The PDK used here is IHP SG13G2 with a modified .lib file: the timing, capacitance and power values were changed, while the .lef, .gds and wire RC files are unchanged. All results below are for the modified .lib, and differ from what the original PDK gives.

==> src/rtl/wb_scoreboard.sv <==
// wb_scoreboard: register-write scoreboard for the 8-bit pipelined core.
// Tracks outstanding register-file writes between issue and writeback and
// stalls issue on read-after-write hazards or per-register count saturation.
//
// Ports:
//   clk, rst            clock, synchronous active-high reset
//   issue_*             decode-stage instruction (operands, destination)
//   wb_regWE, wb_dest   writeback commit from the MEM/WB buffer
//   flush               pipeline squash, clears all tracking
//   issue_stall         combinational hold request for decode
//   issue_fire          combinational, issue_valid & ~issue_stall
//   pending_mask        bit r set while register r has writes in flight
//   inflight            registered total of outstanding writes
//   idle                inflight == 0
//   wb_underflow        sticky: writeback arrived for a register with none pending
module wb_scoreboard #(
    parameter int NUM_REGS = 8,
    parameter int ADDR_W   = 3,
    parameter int CNT_W    = 2
) (
    input  logic                clk,
    input  logic                rst,
    input  logic                issue_valid,
    input  logic [ADDR_W-1:0]   issue_srcA,
    input  logic                issue_srcA_use,
    input  logic [ADDR_W-1:0]   issue_srcB,
    input  logic                issue_srcB_use,
    input  logic                issue_regWE,
    input  logic [ADDR_W-1:0]   issue_dest,
    input  logic                wb_regWE,
    input  logic [ADDR_W-1:0]   wb_dest,
    input  logic                flush,
    output logic                issue_stall,
    output logic                issue_fire,
    output logic [NUM_REGS-1:0] pending_mask,
    output logic [4:0]          inflight,
    output logic                idle,
    output logic                wb_underflow
);

    logic [CNT_W-1:0] count [NUM_REGS];

    logic haz_a, haz_b, sat;
    logic do_set, do_clr, do_uf;

    // Hazard terms use registered counts only, so wb_* never reaches issue_stall.
    always_comb begin
        haz_a       = issue_srcA_use && (count[issue_srcA] != '0);
        haz_b       = issue_srcB_use && (count[issue_srcB] != '0);
        sat         = issue_regWE && (count[issue_dest] == '1);
        issue_stall = flush || (issue_valid && (haz_a || haz_b || sat));
        issue_fire  = issue_valid && !issue_stall;
    end

    // Writebacks are ignored entirely while flushing (no retire, no underflow).
    always_comb begin
        do_set = issue_fire && issue_regWE;
        do_clr = !flush && wb_regWE && (count[wb_dest] != '0);
        do_uf  = !flush && wb_regWE && (count[wb_dest] == '0);
    end

    always_comb begin
        pending_mask = '0;
        for (int unsigned r = 0; r < NUM_REGS; r++) begin
            pending_mask[r] = (count[r] != '0);
        end
        idle = (inflight == '0);
    end

    always_ff @(posedge clk) begin
        if (rst) begin
            for (int unsigned r = 0; r < NUM_REGS; r++) begin
                count[r] <= '0;
            end
            inflight     <= '0;
            wb_underflow <= 1'b0;
        end else if (flush) begin
            for (int unsigned r = 0; r < NUM_REGS; r++) begin
                count[r] <= '0;
            end
            inflight <= '0;
        end else begin
            // A set and a clear hitting the same register cancel out.
            for (int unsigned r = 0; r < NUM_REGS; r++) begin
                if (do_set && issue_dest == ADDR_W'(r) &&
                    !(do_clr && wb_dest == ADDR_W'(r))) begin
                    count[r] <= count[r] + CNT_W'(1);
                end else if (do_clr && wb_dest == ADDR_W'(r) &&
                             !(do_set && issue_dest == ADDR_W'(r))) begin
                    count[r] <= count[r] - CNT_W'(1);
                end
            end
            if (do_set && !do_clr) begin
                inflight <= inflight + 5'd1;
            end else if (do_clr && !do_set) begin
                inflight <= inflight - 5'd1;
            end
            if (do_uf) begin
                wb_underflow <= 1'b1;
            end
        end
    end

endmodule
==> config.mk <==
export PLATFORM = ihp-sg13g2
export DESIGN_NAME = wb_scoreboard
export DESIGN_NICKNAME = d
export VERILOG_FILES = /design/src/rtl/wb_scoreboard.sv
export SDC_FILE = /design/constraint.sdc
export NUM_CORES = 1
export LEC_CHECK = 0
export ABC_AREA = 0
export BUFFER_PORTS_ARGS = -buffer_cell sg13g2_buf_1
export CAP_MARGIN = 40
export CELL_PAD_IN_SITES_DETAIL_PLACEMENT = 0
export CELL_PAD_IN_SITES_GLOBAL_PLACEMENT = 2
export CORE_MARGIN = 35
export CORE_UTILIZATION = 36
export CTS_CLUSTER_SIZE = 7
export DETAILED_ROUTE_END_ITERATION = 16
export LIB_FILES = /design/modified/sg13g2_stdcell_typ_1p20V_25C.lib
export PLACE_DENSITY = 0.78
export SLEW_MARGIN = 20
export SYNTH_ARGS = -nofsm -noshare
export SYNTH_HDL_FRONTEND = slang
export SYNTH_SLANG_ARGS = --single-unit
==> constraint.sdc <==
create_clock -name clk -period 1.11 [get_ports clk]
set_input_delay 0.111 -clock clk [delete_from_list [all_inputs] [get_ports clk]]
set_output_delay 0.111 -clock clk [all_outputs]
set_load 0.05 [all_outputs]
==> ihp-sg13g2_excerpts/config.mk <==
# Some lines of ihp-sg13g2/config.mk
# A value set with ?= is a default, which the design's own settings replace.
export DONT_USE_CELLS += \
sg13g2_lgcp_1 \
sg13g2_sighold \
sg13g2_slgcp_1 \
sg13g2_dfrbp_2
export MIN_ROUTING_LAYER    ?= Metal2
export MAX_ROUTING_LAYER    ?= Metal5
==> ihp-sg13g2_excerpts/tech.lef <==
# Some lines of ihp-sg13g2/lef/sg13g2_tech.lef
LAYER Metal1
  TYPE ROUTING ;
  DIRECTION HORIZONTAL ;
  PITCH 0.42 ;
  WIDTH 0.16 ;
END Metal1
LAYER Metal2
  TYPE ROUTING ;
  DIRECTION VERTICAL ;
  PITCH 0.48 ;
  WIDTH 0.20 ;
END Metal2
LAYER Metal3
  TYPE ROUTING ;
  DIRECTION HORIZONTAL ;
  PITCH 0.42 ;
  WIDTH 0.20 ;
END Metal3
LAYER Metal4
  TYPE ROUTING ;
  DIRECTION VERTICAL ;
  PITCH 0.48 ;
  WIDTH 0.20 ;
END Metal4
LAYER Metal5
  TYPE ROUTING ;
  DIRECTION HORIZONTAL ;
  PITCH 0.42 ;
  WIDTH 0.20 ;
END Metal5
# Some lines of ihp-sg13g2/lef/sg13g2_stdcell.lef
SITE CoreSite
  CLASS CORE ;
  SIZE 0.48 BY 3.78 ;
END CoreSite
==> ihp-sg13g2_excerpts/setRC.tcl <==
# Some lines of ihp-sg13g2/setRC.tcl
# kohm/um and pF/um, for estimates until the routed wires are extracted.
set_layer_rc -layer Metal2 -resistance 2.53519E-03 -capacitance 1.69121E-04
set_layer_rc -layer Metal3 -resistance 1.54329E-03 -capacitance 1.82832E-04
set_layer_rc -layer Metal4 -resistance 6.31424E-04 -capacitance 1.66454E-04
set_layer_rc -layer Metal5 -resistance 6.84051E-04 -capacitance 8.57431E-05
set_wire_rc -signal -resistance 2.07259E-03 -capacitance 1.73072E-04
set_wire_rc -clock -resistance 2.48603E-03 -capacitance 1.44812E-04
==> ihp-sg13g2_excerpts/modified/cells.lib <==
/* Modified .lib (not the original IHP SG13G2 values) */
/* An excerpt, not the whole library; the values are the modified ones that the flow read. It holds,
   for a selection of cell families, the type with the most total area after synthesis (run 1). Some
   cells of the worst setup path after synthesis (run 1) are included. Some of that path's arcs have
   their delay table, with only the index points near the path's slews and loads. Where several
   tables fit an arc's edges, the slowest sets its delay; tables that set no delay on this path are
   left out. The other tables are samples, cut to their first index points. Other cells, attributes
   and tables are omitted. */
/* /design/modified/sg13g2_stdcell_typ_1p20V_25C.lib (modified) */
library (sg13g2_stdcell_typ_1p20V_25C) {
  delay_model : table_lookup;
  capacitive_load_unit (1,pf);
  leakage_power_unit : "1pW";
  time_unit : "1ns";
  voltage_unit : "1V";
  nom_voltage : 1.2;
  power_lut_template (POWER_7x7ds1) {
    variable_1 : input_transition_time;
    variable_2 : total_output_net_capacitance;
  }
  lu_table_template (TIMING_DELAY_7x7ds1) {
    variable_1 : input_net_transition;
    variable_2 : total_output_net_capacitance;
  }
  power_lut_template (passive_POWER_7x1ds1) {
    variable_1 : input_transition_time;
  }
  cell (sg13g2_a21o_1) {
    area : 12.7008;
    pin (X) {
      direction : "output";
      function : "((A1*A2)+B1)";
      timing () {
        related_pin : "A2";
        timing_sense : positive_unate;
        timing_type : combinational;
        when : "!B1";
        cell_fall (TIMING_DELAY_7x7ds1) {
          index_1 ("0.0186, 0.0966");
          index_2 ("0.0234, 0.039, 0.0648, 0.108");
          values ( \
            "0.130376, 0.158958, 0.204745, 0.280836", \
            "0.155584, 0.184117, 0.229982, 0.30609" \
          );
        }
      }
    }
    pin (A1) {
      direction : "input";
      capacitance : 0.00271758;
    }
    pin (A2) {
      direction : "input";
      capacitance : 0.00280734;
    }
    pin (B1) {
      direction : "input";
      capacitance : 0.00263163;
    }
  }
  cell (sg13g2_a21oi_1) {
    area : 9.072;
    cell_leakage_power : 67.5414;
    pin (Y) {
      direction : "output";
      function : "!((A1*A2)+B1)";
    }
    pin (A1) {
      direction : "input";
      capacitance : 0.00301392;
    }
    pin (A2) {
      direction : "input";
      capacitance : 0.00304949;
    }
    pin (B1) {
      direction : "input";
      capacitance : 0.00287829;
    }
  }
  cell (sg13g2_a221oi_1) {
    area : 14.5152;
    pin (Y) {
      direction : "output";
      function : "!((A1*A2)+(B1*B2)+C1)";
      timing () {
        related_pin : "C1";
        timing_sense : negative_unate;
        timing_type : combinational;
        when : "(!A1 * !A2 * B1 * !B2)";
        cell_fall (TIMING_DELAY_7x7ds1) {
          index_1 ("0.0186, 0.0966");
          index_2 ("0.001, 0.0234");
          values ( \
            "0.0198812, 0.0605607", \
            "0.0396945, 0.0973612" \
          );
        }
      }
    }
    pin (A1) {
      direction : "input";
      capacitance : 0.00296655;
    }
    pin (A2) {
      direction : "input";
      capacitance : 0.00300247;
    }
    pin (B1) {
      direction : "input";
      capacitance : 0.00292453;
    }
    pin (B2) {
      direction : "input";
      capacitance : 0.00302059;
    }
    pin (C1) {
      direction : "input";
      capacitance : 0.0028559;
    }
  }
  cell (sg13g2_and2_1) {
    area : 9.072;
    cell_leakage_power : 74.3094;
    pin (X) {
      direction : "output";
      function : "(A*B)";
      timing () {
        related_pin : "A";
        timing_sense : positive_unate;
        timing_type : combinational;
        cell_rise (TIMING_DELAY_7x7ds1) {
          index_1 ("0.0186, 0.0966, 0.174");
          index_2 ("0.001, 0.0234, 0.039");
          values ( \
            "0.0477342, 0.097259, 0.128725", \
            "0.0709108, 0.121136, 0.152548", \
            "0.0861199, 0.13694, 0.168515" \
          );
        }
      }
    }
    pin (A) {
      direction : "input";
      capacitance : 0.00223745;
    }
    pin (B) {
      direction : "input";
      capacitance : 0.00223179;
    }
  }
  cell (sg13g2_buf_4) {
    area : 14.5152;
    pin (X) {
      direction : "output";
      function : "A";
      timing () {
        related_pin : "A";
        timing_sense : positive_unate;
        timing_type : combinational;
        cell_rise (TIMING_DELAY_7x7ds1) {
          index_1 ("0.0186, 0.0966, 0.174");
          index_2 ("0.001, 0.0936, 0.156");
          values ( \
            "0.0595247, 0.123036, 0.160015", \
            "0.0945521, 0.159057, 0.195843", \
            "0.119338, 0.185921, 0.222565" \
          );
        }
      }
    }
    pin (A) {
      direction : "input";
      capacitance : 0.00440556;
    }
  }
  cell (sg13g2_buf_8) {
    area : 23.5872;
    cell_leakage_power : 554.152;
    pin (X) {
      direction : "output";
      function : "A";
    }
    pin (A) {
      direction : "input";
      capacitance : 0.0101933;
    }
  }
  cell (sg13g2_dfrbpq_1) {
    area : 48.9888;
    cell_leakage_power : 352.256;
    pin (Q) {
      direction : "output";
      function : "IQ";
      timing () {
        related_pin : "CLK";
        timing_sense : non_unate;
        timing_type : rising_edge;
        cell_fall (TIMING_DELAY_7x7ds1) {
          index_1 ("0.0186, 0.0966, 0.174");
          index_2 ("0.001, 0.0234");
          values ( \
            "0.0910282, 0.12338", \
            "0.113217, 0.145643", \
            "0.128134, 0.160543" \
          );
        }
      }
    }
    pin (CLK) {
      direction : "input";
      capacitance : 0.00279738;
      internal_power () {
        rise_power (passive_POWER_7x1ds1) {
          index_1 ("0.0186, 0.0966, 0.174");
          values ( \
            "0.0138085, 0.0133256, 0.0133586" \
          );
        }
      }
    }
    pin (D) {
      direction : "input";
      capacitance : 0.00143382;
    }
    pin (RESET_B) {
      direction : "input";
      capacitance : 0.00513753;
    }
    ff (IQ,IQN) {
      clear : "RESET_B'";
      clocked_on : "CLK";
      next_state : "D";
    }
  }
  cell (sg13g2_inv_1) {
    area : 5.4432;
    cell_leakage_power : 59.853;
    pin (Y) {
      direction : "output";
      function : "!(A)";
      timing () {
        related_pin : "A";
        timing_sense : negative_unate;
        timing_type : combinational;
        cell_fall (TIMING_DELAY_7x7ds1) {
          index_1 ("0.0186, 0.0966, 0.174");
          index_2 ("0.0234, 0.039, 0.0648");
          values ( \
            "0.0476178, 0.0703613, 0.107927", \
            "0.077781, 0.102618, 0.141016", \
            "0.100251, 0.129474, 0.171506" \
          );
        }
      }
    }
    pin (A) {
      direction : "input";
      capacitance : 0.00329757;
    }
  }
  cell (sg13g2_mux2_1) {
    area : 18.144;
    cell_leakage_power : 147.803;
    pin (X) {
      direction : "output";
      function : "(!S*A0)+(S*A1)";
      timing () {
        related_pin : "A0";
        timing_sense : positive_unate;
        timing_type : combinational;
        cell_rise (TIMING_DELAY_7x7ds1) {
          index_1 ("0.0186, 0.0966");
          index_2 ("0.001, 0.0234");
          values ( \
            "0.0404365, 0.076582", \
            "0.0586134, 0.0949291" \
          );
        }
      }
      internal_power () {
        related_pin : "S";
        rise_power (POWER_7x7ds1) {
          index_1 ("0.0186, 0.0966");
          index_2 ("0.001, 0.0234");
          values ( \
            "0.00635374, 0.00662016", \
            "0.0062898, 0.00654271" \
          );
        }
      }
    }
    pin (A0) {
      direction : "input";
      capacitance : 0.00261372;
    }
    pin (A1) {
      direction : "input";
      capacitance : 0.00271153;
    }
    pin (S) {
      direction : "input";
      capacitance : 0.00474729;
    }
  }
  cell (sg13g2_nand3_1) {
    area : 9.072;
    cell_leakage_power : 81.9537;
    pin (Y) {
      direction : "output";
      function : "!(A*B*C)";
      timing () {
        related_pin : "A";
        timing_sense : negative_unate;
        timing_type : combinational;
        cell_rise (TIMING_DELAY_7x7ds1) {
          index_1 ("0.0186, 0.0966, 0.174");
          index_2 ("0.001, 0.0234");
          values ( \
            "0.0187016, 0.0652527", \
            "0.0359848, 0.0966286", \
            "0.044561, 0.121562" \
          );
        }
      }
    }
    pin (A) {
      direction : "input";
      capacitance : 0.00368611;
    }
    pin (B) {
      direction : "input";
      capacitance : 0.00385215;
    }
    pin (C) {
      direction : "input";
      capacitance : 0.00381334;
    }
  }
  cell (sg13g2_nor2b_1) {
    area : 9.072;
    cell_leakage_power : 72.9445;
    pin (Y) {
      direction : "output";
      function : "!(A+!B_N)";
    }
    pin (A) {
      direction : "input";
      capacitance : 0.00350818;
    }
    pin (B_N) {
      direction : "input";
      capacitance : 0.00271912;
    }
  }
  cell (sg13g2_nor4_2) {
    area : 21.7728;
    pin (Y) {
      direction : "output";
      function : "!(A+B+C+D)";
      timing () {
        related_pin : "C";
        timing_sense : negative_unate;
        timing_type : combinational;
        cell_rise (TIMING_DELAY_7x7ds1) {
          index_1 ("0.0186, 0.0966");
          index_2 ("0.001, 0.0468, 0.078");
          values ( \
            "0.0494044, 0.197913, 0.297512", \
            "0.0621891, 0.21202, 0.31192" \
          );
        }
      }
    }
    pin (A) {
      direction : "input";
      capacitance : 0.00691066;
    }
    pin (B) {
      direction : "input";
      capacitance : 0.00686059;
    }
    pin (C) {
      direction : "input";
      capacitance : 0.00680647;
    }
    pin (D) {
      direction : "input";
      capacitance : 0.00664076;
    }
  }
  cell (sg13g2_o21ai_1) {
    area : 9.072;
    cell_leakage_power : 92.4472;
    pin (Y) {
      direction : "output";
      function : "!((A1+A2)*B1)";
      timing () {
        related_pin : "A1";
        timing_sense : negative_unate;
        timing_type : combinational;
        cell_rise (TIMING_DELAY_7x7ds1) {
          index_1 ("0.0186, 0.0966, 0.174");
          index_2 ("0.001, 0.0234");
          values ( \
            "0.0327523, 0.109577", \
            "0.0467207, 0.125456", \
            "0.0558032, 0.139045" \
          );
        }
      }
      internal_power () {
        related_pin : "B1";
        rise_power (POWER_7x7ds1) {
          index_1 ("0.0186, 0.0966, 0.174");
          index_2 ("0.001, 0.0234, 0.039");
          values ( \
            "0.00184697, 0.00240706, 0.00239875", \
            "0.00167971, 0.00214965, 0.00219215", \
            "0.00184142, 0.00199189, 0.0021406" \
          );
        }
      }
    }
    pin (A1) {
      direction : "input";
      capacitance : 0.00370871;
    }
    pin (A2) {
      direction : "input";
      capacitance : 0.00367466;
    }
    pin (B1) {
      direction : "input";
      capacitance : 0.00353059;
    }
  }
  cell (sg13g2_or3_1) {
    area : 12.7008;
    cell_leakage_power : 80.4692;
    pin (X) {
      direction : "output";
      function : "(A+B+C)";
      timing () {
        related_pin : "A";
        timing_sense : positive_unate;
        timing_type : combinational;
        cell_rise (TIMING_DELAY_7x7ds1) {
          index_1 ("0.0186, 0.0966");
          index_2 ("0.001, 0.0234");
          values ( \
            "0.0477717, 0.0978258", \
            "0.0780271, 0.128373" \
          );
        }
      }
    }
    pin (A) {
      direction : "input";
      capacitance : 0.00225698;
    }
    pin (B) {
      direction : "input";
      capacitance : 0.00219904;
    }
    pin (C) {
      direction : "input";
      capacitance : 0.00209068;
    }
  }
  cell (sg13g2_tiehi) {
    area : 7.2576;
    cell_leakage_power : 57.4854;
    pin (L_HI) {
      direction : "output";
      function : "1";
    }
  }
  cell (sg13g2_xor2_1) {
    area : 14.5152;
    cell_leakage_power : 173.728;
    pin (X) {
      direction : "output";
      function : "(A^B)";
      timing () {
        related_pin : "A";
        timing_sense : non_unate;
        timing_type : combinational;
        cell_rise (TIMING_DELAY_7x7ds1) {
          index_1 ("0.0186, 0.0966");
          index_2 ("0.001, 0.0234, 0.039");
          values ( \
            "0.0510918, 0.16588, 0.244499", \
            "0.0759855, 0.194677, 0.273551" \
          );
        }
      }
    }
    pin (A) {
      direction : "input";
      capacitance : 0.00499838;
    }
    pin (B) {
      direction : "input";
      capacitance : 0.00446798;
    }
  }
}
(results with the modified .lib)
[Yosys cells after proc, flatten, opt, wreduce, memory -nomap -nowiden]
Memory sizes are Yosys's and may differ from the RTL's.
Cells that the tools add are included.
Word-level totals
  memories kept: 1
  logic and storage cells: 248
  RAM bits: 16
  register bits: 6
  output and inout bits: 17
  input port bits: 20
Operators by class
  equal/unequal tests: 15
  bitwise gates (word level): 25
  $add $sub $neg: 18
  multiplexer cells: 103
  reduce and logical (&&, ||, !) cells: 84
Memory list
  count: depth 8, width 2, read ports 12, clocked after Yosys merged registers in 0, wr ports 8, RTL line 41  | logic [CNT_W-1:0] count [NUM_REGS];
Operators with widths (count)
  $mux 1: 77
  $mux 2: 24
  $logic_and 1x1->1: 43
  $eq 3x3->1 const B: 8
  $or 1x1->1: 24
  $reduce_bool 2->1: 12
  $logic_not 1->1: 20
  $add 2x1->2 const B: 8
  $sub 2x1->2 const B: 8
  $eq 3x2->1 const B: 4
  $mux 5: 2
  $eq 3x1->1 const B: 2
  $logic_not 3->1: 2
  $add 5x1->5 const B: 1
  $logic_not 5->1: 1
  $sub 5x1->5 const B: 1
  $logic_or 1x1->1: 3
  $eq 2x2->1 const B: 1
  $logic_not 2->1: 1
  $reduce_and 2->1: 1
  $reduce_or 2->1: 1
  $not 1->1: 1

[Longest topological paths before layout]
Gate-level depths: netlist (run 1).
An unclocked memory read counts as a cell.
  depth after elaboration: 19
  gate-level depth with buffers: 10
  mapped depth without buffers: 8

[Worst setup path before layout (run 1)]
OpenSTA, ideal clock, no wires.
  path kind: register -> output
  from: mem count[0][0]
  to: out issue_stall
  slack: 129 ps
  required time: 999 ps
  path buffers: 1
  arrival: 870 ps
  stages on the path, launching flop included: 9
  cells stage by stage: dfrbpq_1 -> nor2_1 -> inv_1 -> o21ai_1 -> a221oi_1 -> nor4_2 -> buf_4 -> o21ai_1 -> a21o_1
RTL lines
  start, declared: RTL line 41
  end, declared: RTL line 33  | output logic issue_stall,

[Cells and area after synthesis (run 1), for the excerpt's cell types]
Cells by type
  dfrbpq_1: count 22, area 1077.8 µm²
  mux2_1: count 13, area 235.9 µm²
  o21ai_1: count 22, area 199.6 µm²
  nor2b_1: count 21, area 190.5 µm²
  nand3_1: count 19, area 172.4 µm²
  a21oi_1: count 15, area 136.1 µm²
  and2_1: count 14, area 127.0 µm²
  a21o_1: count 7, area 88.9 µm²
  inv_1: count 15, area 81.6 µm²
  a221oi_1: count 5, area 72.6 µm²
  buf_8: count 3, area 70.8 µm²
  xor2_1: count 4, area 58.1 µm²
  or3_1: count 4, area 50.8 µm²
  nor4_2: count 1, area 21.8 µm²
  buf_4: count 1, area 14.5 µm²
  tiehi: count 1, area 7.3 µm²
  other types (18): count 103, area 1070.4 µm²
  total: count 270, area 3675.9 µm²

[Cell delays on the worst setup path before layout (run 1)]
OpenSTA, ideal clock, no wires.
Launch
  path kind: register -> output
  clock arrival at the launching flip-flop: 0.0000 ns
Arc by arc
  dfrbpq_1: arc CLK->Q, edges rise->fall, input slew 0.0000 ns, fanout 6, load capacitance 0.0182 pF, arc delay 0.1105 ns
  nor2_1: arc B->Y, edges fall->rise, input slew 0.0376 ns, fanout 3, load capacitance 0.0090 pF, arc delay 0.0483 ns
  inv_1: arc A->Y, edges rise->fall, input slew 0.0510 ns, fanout 4, load capacitance 0.0599 pF, arc delay 0.1144 ns
  o21ai_1: arc A1->Y, edges fall->rise, input slew 0.1229 ns, fanout 1, load capacitance 0.0029 pF, arc delay 0.0567 ns
  a221oi_1: arc C1->Y, edges rise->fall, input slew 0.0367 ns, fanout 1, load capacitance 0.0068 pF, arc delay 0.0360 ns
  nor4_2: arc C->Y, edges fall->rise, input slew 0.0724 ns, fanout 8, load capacitance 0.0294 pF, arc delay 0.1510 ns
  buf_4: arc A->X, edges rise->rise, input slew 0.1645 ns, fanout 10, load capacitance 0.0359 pF, arc delay 0.1413 ns
  o21ai_1: arc B1->Y, edges rise->fall, input slew 0.0484 ns, fanout 2, load capacitance 0.0062 pF, arc delay 0.0304 ns
  a21o_1: arc A2->X, edges fall->fall, input slew 0.0283 ns, fanout 1, load capacitance 0.0500 pF, arc delay 0.1816 ns
At the end point
  arrival: 0.8702 ns
  required time: 0.9990 ns
  slack: 0.1288 ns

(results with the modified .lib)
==> run summary, run 1 <==
max-fanout violation count: 0
Initial Utilization: 38.59%
Clock Latency Late Sink: 0.17 ns
crit path DAT: 0.93 ns
worst-path cell chain: nor2_2, inv_1, o21ai_1, a221oi_1, nor4_2, buf_8, o21ai_1, a21o_1, buf_8
Max-Cap Viols: 0
Max Clock Skew: 0.005737 ns
initial antenna violation count: 0
final std cells w/o fill: 358
number of antenna diodes: 0
library cells used by synthesis: 34
total CTS buffers: 5
vias in the first global route: 2202
critical path's slowest cell: nor4_2
Tightest Pin Transition: 0.2299 ns
wire length per cell: 24.89 um
Worst VDD drop: 6142 uV
Yosys Warn Count: 1
H-tree depth: 2
HPWL Detailed: 7.481 mm
Final period util: 94.03%
critical path type: reg2out
CTS tree: built
Via density: 5.902
crit path time final: 1.044 ns
Pre-antenna DRT Iters: 4
Well Taps: 0
Core Util, Final: 46.13%
P_leak: 311.7 nW
final worst slack: 0.06622 ns
Clk network pwr share: 20.5%
grt total ovfl: 0
gr usage total: 4.151%
cell area after synthesis: 3676 um^2
clock sinks: 22
Die Y: 171.1 um
Final ANT Viol Nets: 0
Port-buffer cells: 36
Worst Hold Depth: 4
NetSw: 0.3633 mW
Layout area overhead: 19.55%
final hold vios: 0
switching share of power: 17.90%
Crit. End Element: primary output
Critical Path Source Type: flip-flop
Comb pwr share: 12.8%
FF-to-FF path depth: 9
Post-route DRC: 0
setup violators final: 0
largest net degree at the start of global routing: 9
Final Slew Violations: 0
global-route wire length before repair: 13.67 mm
pre-CTS setup slack: 0.04001 ns
clock root buffer: buf_4
die width: 171.1 um
cts hold-fix bufs: 0
Max-slew headroom: 90.83%
Die ar.: 29260 um^2
Clock Path Buffers: 2
CP Max Fanout: 6
worst hold path type: in2reg
CP max stage delay: 0.14 ns
gpl congestion: 0.5120
Design Area, Final: 4394 um^2
pwr dens: 461.8 nW/um^2
fmax: 0.9581 GHz
IO Pins: 37
average cell area after synthesis: 13.61 um^2
Seq/Total Area, Yosys: 29.32%
Vias: 2113
1st-iter DRT viols: 103
status: complete, no violations
share of total power in sequential cells: 66.7%
critical path required time: 1.00 ns
clk slew on worst S/H paths: 0.04 ns
placed inst area: 4224 um^2
nets: 378
Core ar.: 9526 um^2
final wirelength: 8.910 mm
cell row count: 25
synthesized instance count: 270
fraction of layout cells with a size suffix above 1: 8.101%
FF+latch count, synth: 22
cell-internal power: 1.666 mW
Synth Flop Type: dfrbpq_1
Post-Place Cells: 344
-- metrics by stage --
stage / power (mW) / hold WS [ns] / setup TNS [ns]
finish: 2.029 / 0.1645 / 0
global route: 2.103 / 0.1705 / -0.003179
CTS: 2.038 / 0.1556 / 0
detailed placement: 1.618 / 0.1663 / 0
global placement: 1.620 / 0.1658 / 0
floorplan: 1.533 / 0.1793 / 0
-- cell families (layout without fill, tap and decap cells) --
group	after synthesis	in the layout	synth area share [%]
buffers and inverters	25	92	5.726
AO/OA/AOI/OAI	52	52	14.51
multiplexers	17	17	10.56
XOR/XNOR	6	6	2.369
flip-flops	22	22	29.32
other	1	22	0.1974
AND/OR/NAND/NOR	147	147	37.32
-- sequential cells by signal, indices dropped and copies added, names as in the netlist --
signal	flops
count	16
wb_underflow	1
inflight	5
-- repair_timing --
item | in CTS | in global routing
hold endpoints to repair | 0 | 0
setup buffers | 1 | 6
pin swaps | 1 | 4
cloned | 0 | 0
resized for setup | 1 | 10
endpoints found under the setup margin | 2 | 6
-- final timing paths --
path,slack [ns],to,startpoint
setup / recovery,0.07,issue_stall,count[2][0]$_SDFFCE_PN0P_
hold / removal,0.16,wb_underflow$_SDFFE_PP0P_,wb_regWE
setup reg to reg,0.10,inflight[1]$_SDFFE_PP0P_,count[7][0]$_SDFFCE_PN0P_
hold reg to reg,0.17,wb_underflow$_SDFFE_PP0P_,wb_underflow$_SDFFE_PP0P_
-- cells in the mapped netlist (4+ instances only) --
master / n / area share, %
a21o_1: 7 / 2.4
a21oi_1: 15 / 3.7
a221oi_1: 5 / 2.0
and2_1: 14 / 3.5
buf_1: 6 / 1.2
dfrbpq_1: 22 / 29
inv_1: 15 / 2.2
mux2_1: 13 / 6.4
mux4_1: 4 / 4.1
nand2_1: 11 / 2.2
nand2b_1: 11 / 2.7
nand3_1: 19 / 4.7
nand3b_1: 4 / 1.4
nand4_1: 14 / 4.1
nor2_1: 24 / 4.7
nor2b_1: 21 / 5.2
nor3_1: 9 / 2.2
nor4_1: 4 / 1.2
o21ai_1: 22 / 5.4
or3_1: 4 / 1.4
xor2_1: 4 / 1.6
-- routing by layer --
| metal | GRT usage [%] | part of all wire (%) | wire [um] | up-vias |
|---|---|---|---|---|
| Metal1 | - | - | - | 1139 |
| Metal2 | 9.215 | 51 | 4528 | 964 |
| Metal3 | 7.534 | 49 | 4327 | 10 |
| Metal4 | 0 | 0.61 | 54 | 0 |
| Metal5 | 0 | 0 | 0 | - |
-- power by group through the flow --
stage | combinational (mW) | clock (mW) | sequential (mW)
2_1_floorplan | 0.161 | 0 | 1.37
6_report | 0.260 | 0.416 | 1.35
3_3_place_gp | 0.253 | 0 | 1.37
3_5_place_dp | 0.251 | 0 | 1.37
4_1_cts | 0.254 | 0.434 | 1.35
5_1_grt | 0.284 | 0.468 | 1.35
-- placed cells by master (no fill, tap or decap), types with 14 or more instances in the layout --
cell type and instances:
nand3_1 19, nor2_1 19, inv_1 15, o21ai_1 22
a21oi_1 15, nand4_1 14, dfrbpq_1 17, nor2b_1 21
buf_1 64, tiehi 22, and2_1 14
-- worst max-delay path, delay by kind of cell, from the launching register on --
kind            cells  cell delay [ns]
buf+inv             3             0.22
compound gates      4             0.23
simple gates        2             0.21
flops               1             0.13
-- cell type report --
| cell class | count | area, um^2 |
|---|---|---|
| clock buffers | 7 | 90.72 |
| fillers | 621 | 5131 |
| inverters | 15 | 81.65 |
| multi-input cells | 222 | 2399 |
| flip-flops and latches | 22 | 1087 |
| tie cells | 22 | 159.7 |
| repair buffers | 70 | 577.0 |
Note: power is estimated with default switching activity, not from simulation.
==> run 2, diff against run 1 <==
==> constraint.sdc (replaced) <==
create_clock -name clk -period 1.2 [get_ports clk]
set_input_delay 0.12 -clock clk [delete_from_list [all_inputs] [get_ports clk]]
set_output_delay 0.12 -clock clk [all_outputs]
set_load 0.05 [all_outputs]
(results with the modified .lib)
==> run summary, run 2 (synthesis gave the netlist of run 1 again) <==
status: complete, no violations
R2R setup slack: 0.15 ns
worst-path cell chain: nor2_1, mux2_1, a221oi_1, nor4_2, buf_8, o21ai_1, a21o_1, buf_2
gpl congestion: 0.5209
H-tree depth: 2
wire length per cell: 26.37 um
1st-iter DRT viols: 72
pwr dens: 442.1 nW/um^2
Via density: 5.994
cell row count: 25
Critical Path Source Type: flip-flop
final hold slack: 0.1301 ns
routed wl Metal3: 4.377 mm
number of fill cells: 615
critical path required time: 1.08 ns
cts hold-fix bufs: 0
max-fanout violation count: 0
Max-slew headroom: 91.12%
Tightest Pin Transition: 0.2227 ns
Metal4 WL post-DR: 39 um
initial antenna violation count: 0
clock sinks: 22
Reg area: 1078 um^2
crit path time final: 1.122 ns
clk slew on worst S/H paths: 0.04 ns
Largest Register: count
final hold vios: 0
fmax: 0.8913 GHz
setup TNS: 0 ns
Final Slew Violations: 0
Core ar.: 9526 um^2
critical path type: reg2out
Die Y: 171.1 um
global-route wire length before repair: 13.62 mm
final wirelength: 8.965 mm
Layout area overhead: 14.12%
commonest non-fill, non-tap cell in the layout: buf_1
area of the multi-input gates: 2380 um^2
setup violators final: 0
Well Taps: 0
Die ar.: 29260 um^2
Max-Cap Viols: 0
number of antenna diodes: 0
die width: 171.1 um
P_leak: 326.0 nW
IO Pins: 37
total CTS buffers: 5
Initial Utilization: 38.59%
CP Max Fanout: 8
Pre-antenna DRT Iters: 4
final std cells w/o fill: 340
Final period util: 93.50%
Clock Path Buffers: 2
nets: 360
crit path DAT: 1.00 ns
unrepaired setup endpoints after global routing: no
Final ANT Viol Nets: 0
vias in the first global route: 2142
Vias: 2038
commonest cells after routing, fill and taps aside: buf_1 (45), nor2_1 (24), o21ai_1 (22), dfrbpq_1 (22), tiehi (22)
Clock Latency Late Sink: 0.16 ns
Pwr Total: 1.854 mW
DRT Metal2 WL: 4.548 mm
Worst VDD drop: 4208 uV
post-CTS setup repair buffer count: 0
max FFs per register: 16
largest net degree at the start of global routing: 9
HPWL Detailed: 7.554 mm
critical path's slowest cell: dfrbpq_1
Port-buffer cells: 36
Post-Place Cells: 333
gr usage total: 4.094%
grt total ovfl: 0
Crit. End Element: primary output
CTS tree: built
worst hold path type: in2reg
Max Clock Skew: 0.004660 ns
CP max stage delay: 0.14 ns
biggest regs: count x16, inflight x5, wb_underflow x1
clock root buffer: buf_4
fraction of layout cells with a size suffix above 1: 5.882%
Post-route DRC: 0
run 2: changes by cell type in the layout (fill, tap and decap cells not counted):
cell,previous run,this run
dfrbpq_2,5,0
nor2_1,19,24
buf_1,64,45
nor2_2,8,3
buf_2,4,8
buf_8,4,1
dfrbpq_1,17,22
run 2: stage by stage:
| stage | setup WS (ns) | cell area [um^2] | utilization [%] |
|---|---|---|---|
| floorplan | 0.2097 | 3828 | - |
| global placement | 0.1154 | 4101 | 43.05 |
| detailed placement | 0.09266 | 4101 | 43.05 |
| CTS | 0.01638 | 4191 | 44.00 |
| global route | 0.003049 | 4195 | 44.04 |
| finish | 0.07805 | 4195 | 44.04 |
run 2: critical path, delay by kind of cell, from the launching register on:
kind                   cells  cell delay [ns]
buffers and inverters      2             0.21
AND/OR/NAND/NOR            2             0.23
multiplexers               1             0.07
AO/OA/AOI/OAI              3             0.20
flip-flops                 1             0.14
run 2: worst paths after layout:
kind                             start                   endpoint  depth (start not counted)
max          count[6][0]$_SDFFCE_PN0P_                issue_stall                          8
max reg2reg  count[6][0]$_SDFFCE_PN0P_  count[7][0]$_SDFFCE_PN0P_                         10
min reg2reg  wb_underflow$_SDFFE_PP0P_  wb_underflow$_SDFFE_PP0P_                          2
min                                rst  wb_underflow$_SDFFE_PP0P_                          2
run 2: power breakdown:
part / switching (mW) / total (mW) / internal, mW
combinational: 0.142 / 0.223 / 0.0809
clock: 0.184 / 0.381 / 0.197
sequential: 0.00417 / 1.25 / 1.25
run 2: final cells by class:
class / count / share of cell area [%]
repair buffers: 52 / 9.645
tie cells: 22 / 3.806
inverters: 15 / 1.946
clock buffers: 7 / 2.163
multi-input cells: 222 / 56.75
flip-flops and latches: 22 / 25.69
run 2: what timing repair did:
action                                  4_1_cts  5_1_grt
endpoints found under the hold margin         0        0
gates resized for setup                       0        2
endpoints found under the setup margin        0        2
run 2: per-layer routing:
layer / share of wire, % / GRT usage [%] / vias up
Metal2: 51 / 9.139 / 931
Metal1: - / - / 1098
Metal3: 49 / 7.391 / 9
Metal4: 0.44 / 0 / 0
Metal5: 0 / 0 / -
==> run 3, diff against run 2 <==
--- a/config.mk
+++ b/config.mk
@@ -11,11 +11,11 @@
 export CELL_PAD_IN_SITES_DETAIL_PLACEMENT = 0
 export CELL_PAD_IN_SITES_GLOBAL_PLACEMENT = 2
 export CORE_MARGIN = 35
-export CORE_UTILIZATION = 36
+export CORE_UTILIZATION = 39
 export CTS_CLUSTER_SIZE = 7
 export DETAILED_ROUTE_END_ITERATION = 16
 export LIB_FILES = /design/modified/sg13g2_stdcell_typ_1p20V_25C.lib
-export PLACE_DENSITY = 0.78
+export PLACE_DENSITY = 0.84
 export SLEW_MARGIN = 20
 export SYNTH_ARGS = -nofsm -noshare
 export SYNTH_HDL_FRONTEND = slang
==> constraint.sdc (replaced) <==
create_clock -name clk -period 1.41 [get_ports clk]
set_input_delay 0.141 -clock clk [delete_from_list [all_inputs] [get_ports clk]]
set_output_delay 0.141 -clock clk [all_outputs]
set_load 0.05 [all_outputs]
(results with the modified .lib)
==> run summary, run 3 (synthesis gave the netlist of run 1 again) <==
status: complete, no violations
worst r2r dst: count[2][0]$_SDFFCE_PN0P_
crit path time final: 1.214 ns
grt total ovfl: 0
gr usage total: 4.151%
Pre-antenna DRT Iters: 4
Tightest Pin Transition: 0.2472 ns
final worst slack: 0.1959 ns
clk slew on worst S/H paths: 0.04 ns
Largest Register: count
Critical Path Source Type: flip-flop
Layout area overhead: 12.93%
fraction of layout cells with a size suffix above 1: 4.748%
Final ANT Viol Nets: 0
clock root buffer: buf_4
Worst Setup EP: issue_stall
wire length per cell: 26.22 um
P_leak: 283.6 nW
Via density: 6.208
FF-to-FF path depth: 9
Critical R2R Launch: count[0][0]$_DFFE_PP_
CTS tree: built
cell row count: 24
Max-Cap Viols: 0
Clock Latency Late Sink: 0.17 ns
commonest cells after routing, fill and taps aside: buf_1 (46), nor2_1 (24), o21ai_1 (22), dfrbpq_1 (22), tiehi (22)
H-tree depth: 2
final wirelength: 8.835 mm
critical path type: reg2out
final hold vios: 0
pwr dens: 378.6 nW/um^2
worst hold path type: reg2reg
Initial Utilization: 41.79%
Die Y: 167.1 um
number of antenna diodes: 0
number of fill cells: 566
gpl congestion: 0.5176
crit path DAT: 1.07 ns
total CTS buffers: 5
unrepaired setup endpoints after global routing: no
biggest regs: count x16, inflight x5, wb_underflow x1
Final period util: 86.10%
crit path from: count[0][0]$_DFFE_PP_
Port-buffer cells: 36
fmax: 0.8237 GHz
pre-CTS setup slack: 0.1355 ns
Die ar.: 27920 um^2
R2R setup slack: 0.23 ns
post-CTS setup repair buffer count: 0
1st-iter DRT viols: 140
nets: 357
max FFs per register: 16
die width: 167.1 um
post-cts gate resize count: 0
critical path required time: 1.27 ns
commonest non-fill, non-tap cell in the layout: buf_1
area of the multi-input gates: 2380 um^2
Clock Path Buffers: 2
Max Clock Skew: 0.004829 ns
vias in the first global route: 2088
IO Pins: 37
clock sinks: 22
setup violators final: 0
largest net degree at the start of global routing: 9
Vias: 2092
Post-route DRC: 0
cts hold-fix bufs: 0
HPWL Detailed: 7.198 mm
Max-slew headroom: 90.14%
Reg area: 1078 um^2
Core ar.: 8796 um^2
max-fanout violation count: 0
Crit. End Element: primary output
setup TNS: 0 ns
global-route wire length before repair: 13.46 mm
Well Taps: 0
CP Max Fanout: 7
Final Slew Violations: 0
initial antenna violation count: 0
Worst VDD drop: 2540 uV
## run 3: changes by cell type in the layout (fill, tap and decap cells not counted), sizes merged
cell  change
buf       -3
## run 3: through the flow
step / utilization, % / hold slack, ns / instances / cell area, um^2 / total power, mW
4_1_cts: 47.19 / 0.1731 / 337 / 4151 / 1.580
3_3_place_gp: 46.16 / 0.1654 / 330 / 4061 / 1.256
2_1_floorplan: - / 0.1793 / 291 / 3828 / 1.207
3_5_place_dp: 46.16 / 0.1668 / 330 / 4061 / 1.256
6_report: 47.19 / 0.1706 / 337 / 4151 / 1.572
5_1_grt: 47.19 / 0.1839 / 337 / 4151 / 1.616
## run 3: final cells by class
type / instances / area share (%)
timing repair buffer: 49 / 8.698
inverter: 15 / 1.967
multi-input combinational: 222 / 57.34
clock buffer: 7 / 2.185
sequential: 22 / 25.96
tie: 22 / 3.846
## run 3: critical path, cell delays in order (launching register included)
cell      delay, ns
dfrbpq_1       0.13
nor2_1         0.08
inv_1          0.08
o21ai_1        0.05
a221oi_1       0.04
nor4_2         0.22
o21ai_1        0.06
a21o_1         0.09
buf_1          0.15
## run 3: how the worst min path moves through the flow
stage	startpoint	end	slack, ns	depth (start not counted)
after floorplan	count[5][1]$_SDFFCE_PN0P_	count[5][1]$_SDFFCE_PN0P_	0.18	2
after global placement	wb_underflow$_SDFFE_PP0P_	wb_underflow$_SDFFE_PP0P_	0.17	2
after detailed placement	wb_underflow$_SDFFE_PP0P_	wb_underflow$_SDFFE_PP0P_	0.17	2
after CTS	wb_underflow$_SDFFE_PP0P_	wb_underflow$_SDFFE_PP0P_	0.17	2
after global routing	wb_underflow$_SDFFE_PP0P_	wb_underflow$_SDFFE_PP0P_	0.18	2
final	wb_underflow$_SDFFE_PP0P_	wb_underflow$_SDFFE_PP0P_	0.17	2
## run 3: routing by layer
metal   vias up  wire (um)  share of wire [%]  track usage (%)
Metal1     1097          -                  -                -
Metal5        -          0                  0                0
Metal3       32       4350                 49            7.383
Metal2      963       4304                 49            9.384
Metal4        0        180                2.0                0
## run 3: power by group
part | internal, mW | total, mW | switching, mW
logic | 0.0614 | 0.181 | 0.119
clock network | 0.168 | 0.327 | 0.159
registers | 1.06 | 1.06 | 0.00365
